File: config.mk
export PLATFORM = ihp-sg13g2
export DESIGN_NAME = cnn_single_layer_1d
export DESIGN_NICKNAME = d
export VERILOG_FILES = /design/src/rtl/cnn_pkg.sv /design/src/rtl/cnn_reg_file.sv /design/src/rtl/cnn_single_layer_1d.sv
export SDC_FILE = /design/constraint.sdc
export NUM_CORES = 1
export LEC_CHECK = 0
export ABC_AREA = 1
export ABC_CLOCK_PERIOD_IN_PS = 3640
export CAP_MARGIN = 25
export CELL_PAD_IN_SITES_DETAIL_PLACEMENT = 1
export CELL_PAD_IN_SITES_GLOBAL_PLACEMENT = 1
export CORE_MARGIN = 20
export CORE_UTILIZATION = 45
export DETAILED_ROUTE_END_ITERATION = 7
export DONT_BUFFER_PORTS = 1
export GPL_TIMING_DRIVEN = 0
export PLACE_DENSITY = 0.75
export SLEW_MARGIN = 25
export SYNTH_ARGS = -nofsm -noshare
export SYNTH_HDL_FRONTEND = slang
export SYNTH_SLANG_ARGS = --single-unit
File: constraint.sdc
create_clock -name clk -period 3.64 [get_ports clk]
set_input_delay 0.728 -clock clk [delete_from_list [all_inputs] [get_ports clk]]
set_output_delay 0.728 -clock clk [all_outputs]
set_load 0.05 [all_outputs]
File: src/rtl/cnn_pkg.sv
// Shared constants and types for the single-layer 1-D convolution engine.
package cnn_pkg;
    localparam int DATA_W  = 4;
    localparam int TAPS    = 3;
    localparam int NUM_WIN = 5;
    localparam int DEPTH   = TAPS * NUM_WIN;
    localparam int PROD_W  = 2 * DATA_W;
    localparam int RES_W   = PROD_W + 2;
    localparam int ADDR_W  = 4;
    localparam int RPTR_W  = 3;

    typedef logic [PROD_W-1:0] prod_t;
    typedef logic [RES_W-1:0]  res_t;
endpackage

File: src/rtl/cnn_reg_file.sv
// Product storage: DEPTH x PROD_W, one synchronous write port, three asynchronous read ports.
module cnn_reg_file
    import cnn_pkg::*;
(
    input  logic              clk,
    input  logic              reset,
    input  logic              wr_en_i,
    input  logic [ADDR_W-1:0] wr_addr_i,
    input  logic [PROD_W-1:0] wr_data_i,
    input  logic [ADDR_W-1:0] rd_addr0_i,
    input  logic [ADDR_W-1:0] rd_addr1_i,
    input  logic [ADDR_W-1:0] rd_addr2_i,
    output logic [PROD_W-1:0] rd_data0_o,
    output logic [PROD_W-1:0] rd_data1_o,
    output logic [PROD_W-1:0] rd_data2_o
);
    prod_t mem_q [DEPTH];

    always_ff @(posedge clk or posedge reset) begin
        if (reset) begin
            for (int i = 0; i < DEPTH; i++) begin
                mem_q[i] <= '0;
            end
        end else if (wr_en_i && (wr_addr_i < ADDR_W'(DEPTH))) begin
            mem_q[wr_addr_i] <= wr_data_i;
        end
    end

    // Addresses beyond the array read as zero rather than indexing out of range.
    assign rd_data0_o = (rd_addr0_i < ADDR_W'(DEPTH)) ? mem_q[rd_addr0_i] : '0;
    assign rd_data1_o = (rd_addr1_i < ADDR_W'(DEPTH)) ? mem_q[rd_addr1_i] : '0;
    assign rd_data2_o = (rd_addr2_i < ADDR_W'(DEPTH)) ? mem_q[rd_addr2_i] : '0;
endmodule

File: src/rtl/cnn_single_layer_1d.sv
// 1-D convolution engine: stores Image*Filter products while Start is high,
// then emits one 3-tap window sum per ReadEn clock.
module cnn_single_layer_1d
    import cnn_pkg::*;
(
    input  logic              clk,
    input  logic              reset,
    input  logic              Start,
    input  logic [DATA_W-1:0] Image,
    input  logic [DATA_W-1:0] Filter,
    input  logic              ReadEn,
    output logic [RES_W-1:0]  ConvResult
);
    logic              start_q;
    logic [ADDR_W-1:0] wptr_q, wptr_d;
    logic [RPTR_W-1:0] rptr_q, rptr_d;
    res_t              conv_q, conv_d;
    logic              start_rise;
    logic              wr_en;
    logic [ADDR_W-1:0] wr_addr;
    prod_t             prod;
    logic [ADDR_W-1:0] rd_addr0, rd_addr1, rd_addr2;
    prod_t             rd_data0, rd_data1, rd_data2;
    res_t              win_sum;

    assign start_rise = Start && !start_q;
    assign prod       = PROD_W'(Image) * PROD_W'(Filter);

    // Window base address 3*rptr built as 2*rptr + rptr.
    assign rd_addr0 = {rptr_q, 1'b0} + {1'b0, rptr_q};
    assign rd_addr1 = rd_addr0 + ADDR_W'(1);
    assign rd_addr2 = rd_addr0 + ADDR_W'(2);
    assign win_sum  = RES_W'(rd_data0) + RES_W'(rd_data1) + RES_W'(rd_data2);

    always_comb begin
        wptr_d  = wptr_q;
        rptr_d  = rptr_q;
        conv_d  = conv_q;
        wr_en   = 1'b0;
        wr_addr = wptr_q;
        if (start_rise) begin
            wr_en   = 1'b1;
            wr_addr = '0;
            wptr_d  = ADDR_W'(1);
            rptr_d  = '0;
        end else if (Start) begin
            if (wptr_q < ADDR_W'(DEPTH)) begin
                wr_en  = 1'b1;
                wptr_d = wptr_q + ADDR_W'(1);
            end
        end else if (ReadEn && (rptr_q < RPTR_W'(NUM_WIN))) begin
            conv_d = win_sum;
            rptr_d = rptr_q + RPTR_W'(1);
        end
    end

    always_ff @(posedge clk or posedge reset) begin
        if (reset) begin
            start_q <= 1'b0;
            wptr_q  <= '0;
            rptr_q  <= '0;
            conv_q  <= '0;
        end else begin
            start_q <= Start;
            wptr_q  <= wptr_d;
            rptr_q  <= rptr_d;
            conv_q  <= conv_d;
        end
    end

    assign ConvResult = conv_q;

    cnn_reg_file u_reg_file (
        .clk        (clk),
        .reset      (reset),
        .wr_en_i    (wr_en),
        .wr_addr_i  (wr_addr),
        .wr_data_i  (prod),
        .rd_addr0_i (rd_addr0),
        .rd_addr1_i (rd_addr1),
        .rd_addr2_i (rd_addr2),
        .rd_data0_o (rd_data0),
        .rd_data1_o (rd_data1),
        .rd_data2_o (rd_data2)
    );
endmodule

After elaboration in Yosys (flattened, before gate mapping)

Cells that the tools add are included.

Add/subtract/negate cells: 7
Multipliers: 1
Div/mod/pow operators: 0
Magnitude comparators: 11
Equality and inequality tests: 1
Shift-type cells: 0
Multiplexer cells: 25
Bitwise gates (word level): 6
Reduce and logical (&&, ||, !) cells: 11

Operator list:

| operator                                                                     | number |
|---|---|
| 120-bit bitwise mux                                                          | 1 |
| 8-bit binary-select mux with 4-bit select                                    | 3 |
| 8-bit two-way mux                                                            | 10 |
| 8-bit demux with 4-bit select                                                | 1 |
| 5-bit >= comparator, second input constant                                   | 4 |
| 4-bit less-than comparator, second input constant                            | 5 |
| 4-bit NOT with 5-bit output                                                  | 4 |
| 4-bit two-way mux                                                            | 4 |
| 9-bit by 8-bit adder with 10-bit output                                      | 1 |
| 8-bit by 8-bit adder with 9-bit output                                       | 1 |
| 3-bit two-way mux                                                            | 3 |
| 4-bit by 1-bit adder with 4-bit output, second input constant                | 2 |
| 4-bit by 4-bit multiplier with 8-bit output                                  | 1 |
| 2-bit nonzero test                                                           | 3 |
| 5-bit by 1-bit less-than comparator with 1-bit output, second input constant | 1 |
| 4-bit by 2-bit adder with 4-bit output, second input constant                | 1 |
| 4-bit by 3-bit adder with 4-bit output                                       | 1 |
| 1-bit logical AND                                                            | 4 |
| 2-bit AND reduction                                                          | 2 |
| 3-bit by 1-bit adder with 3-bit output, second input constant                | 1 |
| 3-bit less-than comparator, second input constant                            | 1 |
| 1-bit two-way mux                                                            | 3 |
| 3-bit AND reduction                                                          | 1 |
| 2-bit by 1-bit != test with 1-bit output, second input constant              | 1 |
| 2 further kinds                                                              | 3 |

Register bits after elaboration: 138
Latch bits: 0
Bits in writable memories: 0
Memory bits (read-only): 0
Bits of input ports: 12
Memories: 0

Logic depth before layout (Yosys ltp)

Gate-level depths: netlist of the first run.

Depth in word-level cells: 9
Gate-level depth with buffers: 29

By module

A second synthesis of the first run with hierarchy kept.

Cell total of the unflattened synthesis: 1538
Area, all modules: 18577.6 µm²

By module, submodules not included:

| module              | instances | cells each | area an instance (µm²) | seq. area each (µm²) |
|---|---|---|---|---|
| cnn_reg_file        | 1         | 1297       | 15622.0                | 5878.7 |
| cnn_single_layer_1d | 1         | 241        | 2955.6                 | 881.8 |

Worst setup path after synthesis of the first run

No wires, ideal clock.

Kind: input port to flip-flop
Start: in Filter[2]
End: reg u_reg_file.mem_q[71] in the netlist's numbering
Library setup time: 0.130 ns
Arrival: 2.253 ns
Required time: 3.510 ns
Slack: 1.257 ns
Stages on the path: 16
Cells stage by stage: nand2_1 > xor2_1 > xor2_1 > xor2_1 > xnor2_1 > xnor2_1 > a21oi_1 > o21ai_1 > nand2_1 > nand2_1 > nand2_1 > nand3_1 > buf_1 > buf_1 > nand2_1 > o21ai_1

Word-level cells in the longest chain between the ends: 2

Ends and longest elaborated chain:

| what                                        | RTL line                  | RTL |
|---|---|---|
| start: declaration                          | cnn_single_layer_1d.sv:10 | `input logic [DATA_W-1:0] Filter,` |
| 4-bit by 4-bit multiplier with 8-bit output | cnn_single_layer_1d.sv:27 | `assign prod = PROD_W'(Image) * PROD_W'(Filter);` |
| 120-bit bitwise mux                         | cnn_reg_file.sv:25        | `mem_q[wr_addr_i] <= wr_data_i;` |
| end signal: indexed assignment              | cnn_reg_file.sv:25        |  |
| end: declaration                            | cnn_reg_file.sv:17        | `prod_t mem_q [DEPTH];` |

Every way passes these cells.
A chain may end at the register's enable or synchronous reset.

Final worst setup path of the first run

Start: reg rptr_q[0]
End: reg conv_q[8] (netlist: ConvResult[8])

Word-level cells in the longest chain between the ends: 9
Elaborated cells between the ends (all ways): 26

Ends and longest elaborated chain:

| what                                                 | RTL line                  | RTL |
|---|---|---|
| start: declaration                                   | cnn_single_layer_1d.sv:16 | `logic [RPTR_W-1:0] rptr_q, rptr_d;` |
| start signal: assignment                             | cnn_single_layer_1d.sv:66 | `rptr_q <= rptr_d;` |
| 4-bit by 3-bit adder with 4-bit output               | cnn_single_layer_1d.sv:30 | `assign rd_addr0 = {rptr_q, 1'b0} + {1'b0, rptr_q};` |
| 4-bit by 1-bit adder with 4-bit output               | cnn_single_layer_1d.sv:31 | `assign rd_addr1 = rd_addr0 + ADDR_W'(1);` |
| 4-bit NOT with 5-bit output (implied by the code)    | cnn_reg_file.sv:31        | `assign rd_data1_o = (rd_addr1_i < ADDR_W'(DEPTH)) ? mem_q[rd_addr1_i] : '0;` |
| 8-bit binary-select mux with 4-bit select            | cnn_reg_file.sv:31        |  |
| 8-bit two-way mux (implied by the code) (2 in a row) | cnn_reg_file.sv:31        |  |
| 8-bit two-way mux                                    | cnn_reg_file.sv:31        |  |
| 8-bit by 8-bit adder with 9-bit output               | cnn_single_layer_1d.sv:33 | `assign win_sum = RES_W'(rd_data0) + RES_W'(rd_data1) + RES_W'(rd_data2);` |
| 9-bit by 8-bit adder with 10-bit output              | cnn_single_layer_1d.sv:33 |  |
| end signal: assignment                               | cnn_single_layer_1d.sv:67 | `conv_q <= conv_d;` |
| end: declaration                                     | cnn_single_layer_1d.sv:17 | `res_t conv_q, conv_d;` |

Several ways; a longest one is shown, not always the timed one. The select of a mux whose other input is x is not followed.

==> results of run 1 <==
-- worst min path at each step --
stage | from | endpoint | slack [ns] | depth (start not counted)
floorplan | u_reg_file.mem_q[98] | u_reg_file.mem_q[98] | 0.27 | 2
global placement | u_reg_file.mem_q[98] | u_reg_file.mem_q[98] | 0.28 | 2
detailed placement | u_reg_file.mem_q[98] | u_reg_file.mem_q[98] | 0.28 | 2
CTS | u_reg_file.mem_q[98] | u_reg_file.mem_q[98] | 0.29 | 2
global route | u_reg_file.mem_q[98] | u_reg_file.mem_q[98] | 0.31 | 2
finish | u_reg_file.mem_q[98] | u_reg_file.mem_q[98] | 0.29 | 2
-- report_power, final --
part / total [uW] / internal [uW] / switching (uW)
clock network: 1910 / 1310 / 594
logic: 2800 / 1090 / 1710
registers: 3350 / 2990 / 363
total: 8050 / 5380 / 2670
-- metrics by stage --
step / power [uW] / TNS (ns) / instance area (um2) / hold WS [ns] / setup slack [ns]
2_1_floorplan: 5360 / 0 / 15600 / 0.268 / 0.348
3_3_place_gp: 5950 / -97.19 / 15600 / 0.278 / -0.744
3_5_place_dp: 6100 / -0.0555 / 16200 / 0.281 / -0.0449
4_1_cts: 8020 / 0 / 17800 / 0.290 / 0.0410
5_1_grt: 8490 / 0 / 17800 / 0.315 / 0.0340
6_report: 8050 / 0 / 17800 / 0.292 / 0.272
-- sequential cells by signal, summed over array words and instances, names as in the netlist --
signal            cells
rptr_q                3
wptr_q                4
ConvResult           10
start_q               1
u_reg_file.mem_q    120
-- cell families (layout without fill, tap and decap cells) --
group | count (synthesis) | after routing | synth area share, %
AND/OR/NAND/NOR | 505 | 505 | 25.4
AO/OA/AOI/OAI | 297 | 297 | 17.9
buffers and inverters | 159 | 299 | 8.47
flip-flops | 138 | 138 | 43.2
XOR/XNOR | 43 | 43 | 3.99
multiplexers | 9 | 9 | 1.04
-- repair_timing --
action,4_1_cts,5_1_grt
hold buffers,0,0
setup endpoints to repair,2,4
resized for setup,1,3
hold endpoints to repair,0,0
setup buffers,0,0
-- worst max-delay path: stages (launching register included) --
cell and delay (ns):
sg13g2_dfrbpq_1 0.19, sg13g2_buf_8 0.09, sg13g2_buf_16 0.07, sg13g2_buf_2 0.14
sg13g2_buf_8 0.11, sg13g2_buf_1 0.18, sg13g2_buf_4 0.16, sg13g2_buf_2 0.13
sg13g2_buf_4 0.13, sg13g2_buf_2 0.14, sg13g2_buf_8 0.11, sg13g2_buf_1 0.18
sg13g2_buf_4 0.16, sg13g2_buf_2 0.15, sg13g2_o21ai_1 0.13, sg13g2_o21ai_1 0.11
sg13g2_a22oi_1 0.07, sg13g2_a21o_1 0.13, sg13g2_o21ai_1 0.08, sg13g2_xor2_1 0.18
sg13g2_xor2_1 0.16, sg13g2_xor2_1 0.18, sg13g2_nand2_2 0.09, sg13g2_nand3_1 0.04
sg13g2_nand3_1 0.11, sg13g2_nand2_2 0.04
-- layout make-up --
cell class              count  area [um2]
fillers                  2390       15900
multi-input cells         854        7550
flip-flops and latches    138        6760
clock buffers              49        1500
plain buffers              60         762
repair buffers             81         595
inverters                  99         562
clock inverters            10        54.4
-- per-layer routing --
metal	vias to the layer above	wire, um
Metal3	237	19500
Metal1	4125	-
Metal5	-	68
Metal4	9	1640
Metal2	3958	21000
-- layout by cell type (no fill, tap or decap), drive strengths merged --
cell	Yosys	layout
xor2	17	17
nor2b	8	8
a21oi	152	152
nand2b	29	29
a22oi	8	8
nand3b	1	1
nand2	267	267
xnor2	26	26
nand4	6	6
nand3	28	28
inv	99	109
a21o	6	6
and2	5	5
mux2	9	9
nor3	7	7
o21ai	122	122
dfrbpq	138	138
nor2	154	154
buf	60	190
a221oi	9	9
==> impl_results.rst, run 1 <==
.. list-table::
   :header-rows: 1

   * - Metric
     - Value
   * - Net Count, Synth
     - roughly 1,200
   * - Effective utilization at floorplan
     - 46.4%
   * - Top Ports
     - 22
   * - Kind of start point of the critical path
     - flop
   * - Initial antenna violation count
     - 0
   * - Diode insertion count for antenna repair
     - 0
   * - Final critical-path required period
     - between 3 and 4 ns
   * - Clock tree from TritonCTS
     - done
   * - Violations in the final reports
     - max-fanout violations
   * - Port Buf Inserts
     - 0
   * - Number of vias per cell
     - around 6.5
   * - Number of cells traversed by the worst register-to-register path
     - 25
   * - Number of placed instances with taps included
     - between 1,000 and 1,500
   * - Setup-failing EPs final
     - 0
   * - Synth cell types
     - 29
   * - Number of buffers created by CTS
     - 49
   * - Arrival time at the worst endpoint
     - about 3.6 ns
   * - Slack of the worst reg-to-reg path
     - 0.27 ns
   * - Setup repair after global routing missed its margin
     - no
   * - Run status
     - complete, but fails checks
   * - Horizontal die dimension
     - 226 um
   * - DRC marker count from the first detailed-route iteration
     - ~400
   * - Endpoint of the worst-slack reg-to-reg timing path
     - ConvResult[8]
   * - Vias in the first global route
     - around 8,600
   * - Final Slew Violations
     - 0
   * - Post-Synthesis Cells
     - about 1,200
   * - Final Skew
     - roughly 0.0074 ns
   * - Area of the core
     - between 30,000 and 40,000 um2
   * - Drt pass-1 iters
     - 5
   * - Worst reg2reg path startpoint
     - rptr_q[0]
   * - Fmax achieved
     - 0.297 GHz
   * - Total global-route track usage
     - 11.0%
   * - Synth top area share
     - 43.2%
   * - Final Hold Violating Endpoints
     - 0
   * - Number of max-fanout violations in the final report
     - 1
   * - CTS H-Tree Depth
     - 5
   * - Metal2 Resource Use GR
     - 26.8%
   * - Number of warnings issued by yosys
     - 1
   * - Class of the tightest hold or removal check
     - flop to flop
   * - Number of routed nets with antenna violations
     - 0
   * - Deepest clock path buffer count
     - 3
   * - Root buffer selected by CTS
     - sg13g2_buf_8
   * - Pwr dens
     - 453 nW/um2
   * - Dominant synthesized flop cell
     - sg13g2_dfrbpq_1
   * - Layout Area Growth over Synthesis
     - 13.8%
   * - Routed vias
     - approximately 8,300
   * - Most frequently used cell type in the post-synthesis netlist
     - sg13g2_nand2_1
   * - Clock input transition at the sequential cells of the worst setup and hold paths
     - 0.03 ns
   * - Number of sinks on the clock net
     - about 140
   * - Netlist area before placement
     - about 16,000 um2
   * - Gr busiest metal
     - Metal2
   * - Dominant cells by area after synthesis
     - sg13g2_dfrbpq_1 (43%), sg13g2_nand2_1 (11%), sg13g2_a21oi_1 (8.6%), sg13g2_o21ai_1 (7.1%), sg13g2_nor2_1 (6.9%)
   * - Drt wl/cell
     - between 30 and 40 um
   * - WS Path Type
     - flop to flop
   * - Final weighted congestion of routability-driven global placement
     - around 0.50
   * - Global route overflow
     - 0
   * - Global routing Metal4 resource utilization
     - 0%
   * - Maximum fanout along the worst path
     - 8
   * - Critical path endpoint category
     - flop
   * - Share of post-route cells with drive strength above 1
     - 10.6%
   * - Peak ir drop on the vdd network
     - between 0.006 and 0.007 V
   * - Most common library cells after synthesis
     - sg13g2_nand2_1 (236), sg13g2_a21oi_1 (149), sg13g2_nor2_1 (148)
   * - Utilization after layout
     - between 50% and 60%
   * - Vertical die dimension
     - roughly 230 um
   * - CP Data Required Time
     - 3.89 ns
   * - Number of well taps
     - 0
   * - Yosys top cell by area
     - sg13g2_dfrbpq_1
   * - Mapped Avg Cell Area
     - approximately 14 um2
   * - Leakage power
     - 0.970 uW
   * - Max-cap violations
     - 0
   * - Worst-Skew Late Latency
     - between 0.3 and 0.4 ns
   * - Final standard cell count with taps included and fillers excluded
     - 1,291
   * - DRC
     - 0
   * - Crit path launch
     - rptr_q[0]
   * - Dpl hpwl
     - around 34 mm
   * - Std cell rows
     - 48
   * - Worst slew margin relative to its limit
     - roughly 70%
   * - Layout Nets
     - between 1,000 and 1,500
   * - Largest net degree at the start of global routing
     - 17
   * - Pin slew with the least headroom to its limit
     - about 0.70 ns
   * - Total wire length
     - between 40 and 50 mm
   * - Register bit count reported by yosys
     - 138
   * - Capture point of the worst path
     - ConvResult[8]
   * - Metal3 demand-to-capacity share in global routing
     - a little under a fifth
   * - Post-route clock period utilization
     - between 90 and 100%
   * - Global-route wire length before repair
     - between 60 and 70 mm
   * - Overall die area
     - slightly above 50,000 um2
   * - Sequential share of the synthesized area
     - between 40% and 50%
Note: power is estimated with default switching activity, not from simulation.
==> run 2: changes to the inputs <==
- PLACE_DENSITY: 0.75 -> 0.72
==> run 2 against run 1 <==
The flow still finishes with violations (max-fanout violations); combinational power about the same; utilization about the same; first-iteration DRC count increased by 1.7%; register-to-register slack improved by 0.14 ns; critical path depth increased by 4; count of clock-buffer cells in the layout unchanged; routed wire length increased by 2.2%; die area unchanged; non-clock buffer count increased by 2; hold slack improved by 0.0071 ns; sequential share of layout area about the same; largest power group unchanged; highest routed layer unchanged.
==> impl_results.rst, run 2 (synthesized netlist as in run 1, its figures left out) <==
.. list-table::
   :header-rows: 1

   * - Metric
     - Value
   * - Total of fill cells in the finished design
     - 2,378 (-0.50%)
   * - Overall die area
     - 51,300 um2 (unchanged)
   * - Root buffer selected by CTS
     - sg13g2_buf_8
   * - Fraction of power spent switching nets
     - 33.2% (+0.047 points)
   * - Horizontal die dimension
     - 226 um (unchanged)
   * - Leading cell type in the layout, fill and taps excluded
     - sg13g2_nand2_1
   * - Final weighted congestion of routability-driven global placement
     - 0.492 (-1.2%)
   * - Routed Metal2 length
     - 21.1 mm (+0.41%)
   * - Maximum fanout along the worst path
     - 8 (unchanged)
   * - Final critical-path required period
     - 3.23 ns (-0.138 ns)
   * - Post-cts hold buffer count
     - 0 (unchanged)
   * - Pwr dens
     - 453 nW/um2 (about the same)
   * - Peak ir drop on the vdd network
     - 0.00498 V (-19%)
   * - Critical path endpoint category
     - flop
   * - Dpl hpwl
     - 34.6 mm (+2.4%)
   * - Share of post-route cells with drive strength above 1
     - 10.3% (-0.33 points)
   * - Number of max-fanout violations in the final report
     - 1 (unchanged)
   * - Hold slack
     - 0.299 ns (+0.00705 ns)
   * - Max-cap violations
     - 0 (unchanged)
   * - Arrival time at the worst endpoint
     - 3.48 ns (-0.14 ns)
   * - Vias in the first global route
     - 8,545 (-1.1%)
   * - DRC
     - 0 (unchanged)
   * - Top Ports
     - 22 (unchanged)
   * - Class of the tightest hold or removal check
     - flop to flop
   * - Area used by multi-input combinational logic
     - 7550 um2 (unchanged)
   * - Critical path's top delay family
     - simple AND/OR/NAND/NOR gates
   * - Worst-Skew Late Latency
     - 0.37 ns (about the same)
   * - Run status
     - complete, but fails checks
   * - Final Hold Violating Endpoints
     - 0 (unchanged)
   * - Area taken by flip-flops and latches
     - 6760 um2 (unchanged)
   * - Global route overflow
     - 0 (unchanged)
   * - Global-route wire length before repair
     - 63.7 mm (+0.80%)
   * - Internal
     - 5380 uW (about the same)
   * - Most flops, register
     - u_reg_file.mem_q
   * - Standard cell with the maximum stage delay on the critical path
     - sg13g2_buf_1
   * - Violations in the final reports
     - max-fanout violations
   * - Initial antenna violation count
     - 0 (unchanged)
   * - Largest net degree at the start of global routing
     - 17 (unchanged)
   * - Total wire length
     - 43.2 mm (+2.2%)
   * - Clk network pwr share
     - 23.6% (about the same)
   * - Diode insertion count for antenna repair
     - 0 (unchanged)
   * - Switching pwr
     - 2670 uW (+0.21%)
   * - Area of the core
     - 33,700 um2 (unchanged)
   * - Final Slew Violations
     - 0 (unchanged)
   * - Worst setup slack before clock tree synthesis
     - 0.414 ns (+0.459 ns)
   * - Detail Route Metal3 WL
     - 20.4 mm (+4.7%)
   * - Number of sinks on the clock net
     - 138 (unchanged)
   * - Fmax achieved
     - 0.310 GHz (+4.3%)
   * - Setup-failing EPs final
     - 0 (unchanged)
   * - Drt wl/cell
     - 33.4 um (+2.0%)
   * - Drt pass-1 iters
     - 4 (-1)
   * - Vertical die dimension
     - 226 um (unchanged)
   * - Layout Nets
     - 1,297 (+0.15%)
   * - Final Skew
     - 0.0103 ns (+0.00297 ns)
   * - Combinational share of power
     - 35.0% (+0.2 points)
   * - Pin slew with the least headroom to its limit
     - 0.791 ns (+0.0892 ns)
   * - Number of well taps
     - 0 (unchanged)
   * - Total global-route track usage
     - 11.3% (+0.20 points)
   * - DRC marker count from the first detailed-route iteration
     - 416 (+1.7%)
   * - Clock tree from TritonCTS
     - done
   * - Effective utilization at floorplan
     - 46.4% (unchanged)
   * - CP Data Required Time
     - 3.89 ns (about the same)
   * - Design Power
     - 8060 uW (about the same)
   * - Setup repair after global routing missed its margin
     - no
   * - Worst slew margin relative to its limit
     - 68.4% (-3.6 points)
   * - Highest-count cells in the layout ignoring fill and taps
     - sg13g2_nand2_1 (236), sg13g2_a21oi_1 (149), sg13g2_nor2_1 (148), sg13g2_dfrbpq_1 (138), sg13g2_o21ai_1 (122)
   * - Clock input transition at the sequential cells of the worst setup and hold paths
     - 0.03 ns (about the same)
   * - Number of buffers created by CTS
     - 49 (unchanged)
   * - Layout Area Growth over Synthesis
     - 13.8% (about the same)
   * - Largest stage delay on the critical path
     - 0.21 ns (+0.02 ns)
   * - Post-route clock period utilization
     - 88.7% (-3.8 points)
   * - Kind of start point of the critical path
     - flop
   * - Std cell rows
     - 48 (unchanged)
   * - Port Buf Inserts
     - 0 (unchanged)
   * - Number of vias per cell
     - 6.35 (-1.5%)
   * - Worst setup margin
     - 0.410 ns (+0.138 ns)
   * - Cell repeated most along the worst path
     - sg13g2_nand2_2
   * - Number of routed nets with antenna violations
     - 0 (unchanged)
   * - WS Path Type
     - flop to flop
   * - Post-CTS Setup Bufs
     - 0 (unchanged)
   * - Routed vias
     - 8,213 (-1.4%)
   * - Deepest clock path buffer count
     - 3 (unchanged)
   * - Max FFs per register
     - 120 (unchanged)
   * - Leakage power
     - 0.976 uW (+0.56%)
   * - Count of instances resized after the clock tree is built
     - 0 (-1)
   * - Power share of the sequential group
     - 41.4% (-0.2 points)
   * - Metal4 wire length
     - 1.63 mm (-0.91%)
   * - CTS H-Tree Depth
     - 5 (unchanged)
   * - Worst path buffer plus inverter count
     - 7 (-6)
run 2: routing by layer:
metal   share of wire [%]  up-vias  global-route usage (%)
Metal1                  -     4132                       -
Metal2                 49     3907                    26.3
Metal3                 47      172                    19.0
Metal4                3.8        2                   0.471
Metal5              0.016        -                       0
run 2: per-stage QoR:
stage	cell area [um2]	util (%)	std cells	TNS (ns)
floorplan	15600	-	1151	0
global placement	15600	46.4	1151	-96.12
detailed placement	16200	48.2	1234	0
CTS	17800	52.8	1293	0
global route	17800	52.8	1293	0
finish	17800	52.8	1293	0
run 2: layout make-up:
type,count,share of cell area (%)
clock inverters,10,0.306
clock buffers,49,8.45
multi-input cells,854,42.4
flip-flops and latches,138,38.0
plain buffers,60,4.28
inverters,99,3.16
repair buffers,83,3.38
run 2: worst min-delay path: stages, from the launching register on:
cell	delay (ns)
sg13g2_dfrbpq_1	0.18
sg13g2_nand2_1	0.04
sg13g2_o21ai_1	0.04
run 2: power by group through the flow:
stage / combinational, uW / sequential [uW] / clock, uW
after floorplan: 2100 / 3260 / 0
after global placement: 2610 / 3360 / 0
after detailed placement: 2780 / 3350 / 0
after CTS: 2800 / 3340 / 1900
after global routing: 3120 / 3390 / 1980
final: 2820 / 3340 / 1900
run 2: path summary, 6_finish.rpt:
kind / startpoint / to / slack, ns / cells after the start
max: rptr_q[0] / ConvResult[8] / 0.41 / 29
min: u_reg_file.mem_q[96] / u_reg_file.mem_q[96] / 0.30 / 2
min reg2reg: u_reg_file.mem_q[96] / u_reg_file.mem_q[96] / 0.30 / 2
max in group asynchronous: reset / u_reg_file.mem_q[38] / 2.11 / 5
max reg2reg: rptr_q[0] / ConvResult[8] / 0.41 / 29
min in group asynchronous: reset / u_reg_file.mem_q[85] / 0.86 / 3
